## src/rtl/pearson_nonce_search.sv

```systemverilog
// Nonce sweep controller for the Pearson hash core: builds {block_data, nonce},
// clears and runs the core per attempt, and compares each result to the target.
module pearson_nonce_search #(
    parameter int TIMEOUT      = 64,
    parameter int CLEAR_CYCLES = 2
) (
    input  logic        clock,
    input  logic        reset,
    input  logic        start,
    input  logic        stop,
    input  logic [31:0] block_data,
    input  logic [7:0]  target,
    input  logic [31:0] nonce_start,
    input  logic [31:0] nonce_limit,
    output logic [63:0] hash_message,
    output logic        hash_enable,
    output logic        hash_reset_n,
    input  logic [7:0]  hash_in,
    input  logic        hash_finished,
    output logic        busy,
    output logic        done,
    output logic        found,
    output logic [31:0] found_nonce,
    output logic [7:0]  found_hash,
    output logic        exhausted,
    output logic        timeout_err,
    output logic        aborted,
    output logic [31:0] attempts
);

    localparam int WD_W = $clog2(TIMEOUT + 1);
    localparam int CL_W = $clog2(CLEAR_CYCLES + 1);

    typedef enum logic [2:0] {
        S_IDLE, S_CLEAR, S_RUN, S_CHECK, S_FOUND, S_EXHAUSTED, S_ERROR
    } state_t;

    typedef struct packed {
        logic [31:0] block;
        logic [7:0]  target;
        logic [31:0] limit;
    } search_req_t;

    state_t      state_q, state_d;
    search_req_t req_q;
    logic [31:0] nonce_q;
    logic [7:0]  hash_q;
    logic [WD_W-1:0] wdog_q;
    logic [CL_W-1:0] clr_cnt_q;
    logic        abort;
    logic        clear_last, wdog_last, hit, at_limit;

    // stop overrides every other event once a search is under way
    assign abort      = stop && (state_q != S_IDLE);
    assign clear_last = (clr_cnt_q == CL_W'(CLEAR_CYCLES - 1));
    assign wdog_last  = (wdog_q == WD_W'(TIMEOUT - 1));
    assign hit        = (hash_q < req_q.target);
    assign at_limit   = (nonce_q == req_q.limit);

    always_ff @(posedge clock or posedge reset) begin
        if (reset) state_q <= S_IDLE;
        else       state_q <= state_d;
    end

    always_comb begin
        state_d = state_q;
        if (abort) begin
            state_d = S_IDLE;
        end else begin
            case (state_q)
                S_IDLE:  if (start && !stop) state_d = S_CLEAR;
                S_CLEAR: if (clear_last) state_d = S_RUN;
                S_RUN: begin
                    if (hash_finished)  state_d = S_CHECK;
                    else if (wdog_last) state_d = S_ERROR;
                end
                S_CHECK: begin
                    if (hit)           state_d = S_FOUND;
                    else if (at_limit) state_d = S_EXHAUSTED;
                    else               state_d = S_CLEAR;
                end
                default: state_d = S_IDLE;
            endcase
        end
    end

    always_comb begin
        busy         = (state_q != S_IDLE);
        hash_enable  = (state_q == S_RUN) && !stop;
        hash_reset_n = (state_q == S_RUN) || (state_q == S_CHECK);
        done         = ((state_q == S_FOUND) || (state_q == S_EXHAUSTED) ||
                        (state_q == S_ERROR)) && !stop;
    end

    always_ff @(posedge clock or posedge reset) begin
        if (reset) begin
            req_q        <= '0;
            nonce_q      <= '0;
            hash_q       <= '0;
            wdog_q       <= '0;
            clr_cnt_q    <= '0;
            hash_message <= '0;
            found        <= 1'b0;
            found_nonce  <= '0;
            found_hash   <= '0;
            exhausted    <= 1'b0;
            timeout_err  <= 1'b0;
            aborted      <= 1'b0;
            attempts     <= '0;
        end else begin
            aborted <= abort;
            if (!abort) begin
                case (state_q)
                    S_IDLE: begin
                        clr_cnt_q <= '0;
                        if (start && !stop) begin
                            req_q       <= '{block: block_data, target: target, limit: nonce_limit};
                            nonce_q     <= nonce_start;
                            attempts    <= '0;
                            found       <= 1'b0;
                            found_nonce <= '0;
                            found_hash  <= '0;
                            exhausted   <= 1'b0;
                            timeout_err <= 1'b0;
                        end
                    end
                    S_CLEAR: begin
                        clr_cnt_q    <= clr_cnt_q + 1'b1;
                        hash_message <= {req_q.block, nonce_q};
                        wdog_q       <= '0;
                    end
                    S_RUN: begin
                        wdog_q <= wdog_q + 1'b1;
                        if (hash_finished) begin
                            hash_q <= hash_in;
                            if (attempts != 32'hFFFF_FFFF) attempts <= attempts + 1'b1;
                        end else if (wdog_last) begin
                            timeout_err <= 1'b1;
                        end
                    end
                    S_CHECK: begin
                        clr_cnt_q <= '0;
                        if (hit) begin
                            found       <= 1'b1;
                            found_nonce <= nonce_q;
                            found_hash  <= hash_q;
                        end else if (at_limit) begin
                            exhausted <= 1'b1;
                        end else begin
                            nonce_q <= nonce_q + 1'b1;
                        end
                    end
                    default: ;
                endcase
            end
        end
    end

endmodule
```

## config.mk

```make
export PLATFORM = ihp-sg13g2
export DESIGN_NAME = pearson_nonce_search
export DESIGN_NICKNAME = d
export VERILOG_FILES = /design/src/rtl/pearson_nonce_search.sv
export SDC_FILE = /design/constraint.sdc
export NUM_CORES = 1
export LEC_CHECK = 0
export ABC_AREA = 1
export BUFFER_PORTS_ARGS = -buffer_cell sg13g2_buf_2
export CAP_MARGIN = 10
export CORE_MARGIN = 20
export CORE_UTILIZATION = 55
export DETAILED_ROUTE_END_ITERATION = 6
export PLACE_DENSITY = 0.93
export SLEW_MARGIN = 15
export SYNTH_ARGS = -nofsm -noshare
export SYNTH_HDL_FRONTEND = slang
export SYNTH_SLANG_ARGS = --single-unit
```

## constraint.sdc

```tcl
create_clock -name clock -period 7.95 [get_ports clock]
set_input_delay 1.9875 -clock clock [delete_from_list [all_inputs] [get_ports clock]]
set_output_delay 1.9875 -clock clock [all_outputs]
set_load 0.005 [all_outputs]
```

==> impl_metrics.ini <==
[sta]
drv_fanout = 0
relSlewSlack = 0.8575
fin_ws_ns = 3.570
tightest_slew_ns = 0.3573
fin_crit_ns = 4.380
fmax_ghz = 0.2283
rsz0062_at_grt = no
final.setup.tns_ns = 0
finalCritPeriodShare = 0.5509
fin_skew_ns = 0.01077
setup_viol = 0
hold_violations = 0
slew_violations = 0

[critical_path]
path_buf_inv = 2
path_cells = buf_2 > nor2_1 > buf_2
cp-start-kind = primary input
ff2ff_path_depth = 22
rr_endpoint = attempts[17]$_DFFE_PP0P_
r2r_start = attempts[0]$_DFFE_PP0P_
endpoint_kind = output port
reg2reg_slack_ns = 4.17
worstPathMaxFanout = 6
crit_required_ns = 5.96
crit_family = buffers and inverters
path_common_cell = buf_2
slowest_stage = nor2_1
critPathArrivalTime_ns = 2.39
critPathKind = in -> out
cp_slowest_stage_delay_ns = 0.19

[die]
dieArea_um2 = 58040
start_util = 0.5630
io-pin-count = 261
die_h_um = 240.9
fp.coreArea_um2 = 39440
tap_cells = 0
rows = 52
die_w_um = 240.9

[yosys]
synth_nets = 1398
syn_inst = 1281
ys_seq_elements = 264
yosysWarnings = 1
synthTopCellsByArea = dfrbpq_1 (58%), nand2_1 (6.4%), o21ai_1 (5.7%)
ys_types = 28
avgSynthCellArea_um2 = 17.33
syn_area_um2 = 22200
yosys.area.top_type = dfrbpq_1
yosysSeqAreaShare = 0.5825
synth_top_area_share = 0.5825
synth_ff_type = dfrbpq_1

[clock_tree]
holdBufCountCts = 0
cts_setup_buffers = 0
clk_pin_slew_ns = 0.02
ctsResizeCount = 0
cts_tree = done
cts.path.max_buffers = 3
root_buffer = buf_8
numClockSinks = 264
cts_buffers = 42
clock_latency_ns = 0.30
ctsHtreeMaxLevel = 3

[detailed_routing]
antenna_left = 0
routedWlPerCell_um = 29.86
wl_um = 49270
firstDrtPassIters = 5
drt-vias-per-instance = 6.196
via_count = 10220
first_iter_violations = 800
drc = 0

[grt]
grt_max_degree = 9
grt_pass1_wl_um = 74570
grt_pass1_vias = 10350
antenna_found_initial = 0
grt_usage = 0.1095
overflow = 0

[power_and_ir_drop]
pwr_density_cell_nw_per_um2 = 183.0
ir_drop_mv = 3.442
p_leak_nw = 1001

[placement]
place_ws_ns = 3.575
portBuffers = 260
gp_congestion = 0.5934
dp_hpwl_um = 39050

[layout]
diodes = 0
nets = 1762
drive_above_1_share = 0.2345
final_common_cell = dfrbpq_1
syn2layout_area_growth_pct = 20.90
most-common-layout-cells = dfrbpq_1 (264), buf_2 (260), nand2_1 (197), o21ai_1 (139), inv_1 (132)

[hold_path]
hp-class = reg -> reg
whs_path_depth = 2
min_from = wdog_q[5]$_DFFE_PP0P_
holdPathEnd = wdog_q[5]$_DFFE_PP0P_

[flow_run]
maxCapViolCount = 0

[status]
status = complete, no violations
layer usage:
| metal | track usage | wire length [um] | up-vias |
|---|---|---|---|
| Metal1 | - | - | 5131 |
| Metal2 | 0.2827 | 26230 | 4764 |
| Metal3 | 0.1618 | 20530 | 329 |
| Metal4 | 0.007805 | 2506 | 0 |
| Metal5 | 0 | 0 | - |
report_power, final:
part           internal (mW)  total [mW]  switching [mW]
combinational          0.431        1.04           0.609
clock                  0.811        1.20           0.390
sequential              2.46        2.67           0.208
Yosys cell counts, drive strengths merged, types with 22 or more instances:
cell type / instances
xor2: 27
nand2: 263
nor3: 24
inv: 132
o21ai: 139
a21oi: 87
nand3: 26
dfrbpq: 264
mux2: 42
nor2: 104
buf: 62
xnor2: 22
worst reg2reg max path, stage delays in order (launching register included):
cell	delay [ns]
dfrbpq_1	0.25
nand3_1	0.19
nor2b_2	0.11
nand2_2	0.08
nor2b_2	0.08
nand2_2	0.09
nor3_2	0.14
nand2_2	0.09
nor2b_2	0.08
nand2_2	0.08
nor3_2	0.14
nand4_1	0.24
nor3_2	0.24
nand4_1	0.26
nor3_2	0.25
nand3_1	0.19
nand3_1	0.17
buf_1	0.23
buf_1	0.19
buf_1	0.21
buf_1	0.25
nand2_2	0.09
nand2_2	0.04
area by class of cell:
class	count	area, um^2
Multi-Input combinational cell	823	7922
Clock buffer	49	2027
Fill cell	1750	12590
Timing Repair Buffer	382	3244
Inverter	132	718.5
Sequential cell	264	12930
stage by stage:
| step | instances | util | area [um^2] | power, mW | hold slack [ns] |
|---|---|---|---|---|---|
| floorplan | 1281 | - | 22200 | 3.292 | 0.2596 |
| global placement | 1601 | 0.6293 | 24820 | 3.627 | 0.2711 |
| detailed placement | 1601 | 0.6293 | 24820 | 3.698 | 0.2778 |
| CTS | 1650 | 0.6807 | 26840 | 4.914 | 0.2829 |
| global route | 1650 | 0.6807 | 26840 | 5.110 | 0.2993 |
| finish | 1650 | 0.6807 | 26840 | 4.913 | 0.2801 |
flip-flops by register name, indices dropped and copies added, names as in the netlist, 2 cells and up:
| name | cells |
|---|---|
| nonce_q | 32 |
| hash_q | 8 |
| req_q | 72 |
| found_hash | 8 |
| wdog_q | 7 |
| state_q | 3 |
| attempts | 32 |
| found_nonce | 32 |
| hash_message | 64 |
| clr_cnt_q | 2 |
worst max-delay path by stage:
| stage | from | to | slack, ns | cells after the start |
|---|---|---|---|---|
| after detailed placement | stop | hash_enable | 3.58 | 3 |
| after CTS | stop | hash_enable | 3.58 | 3 |
| after global placement | stop | hash_enable | 3.58 | 3 |
| after global routing | stop | hash_enable | 3.53 | 3 |
| after floorplan | reset | aborted$_DFF_PP0_ | 1.30 | 1 |
| final | stop | hash_enable | 3.57 | 3 |
logic make-up after synthesis:
kind of cell / share of synthesized area
and+or+nand+nor: 0.1781
buffers and inverters: 0.06072
DFF: 0.5825
muxes: 0.03432
xor gates and xnor gates: 0.03203
AOI/OAI and AO/OA: 0.1123
No activity file was read; power rests on OpenSTA's default activity.
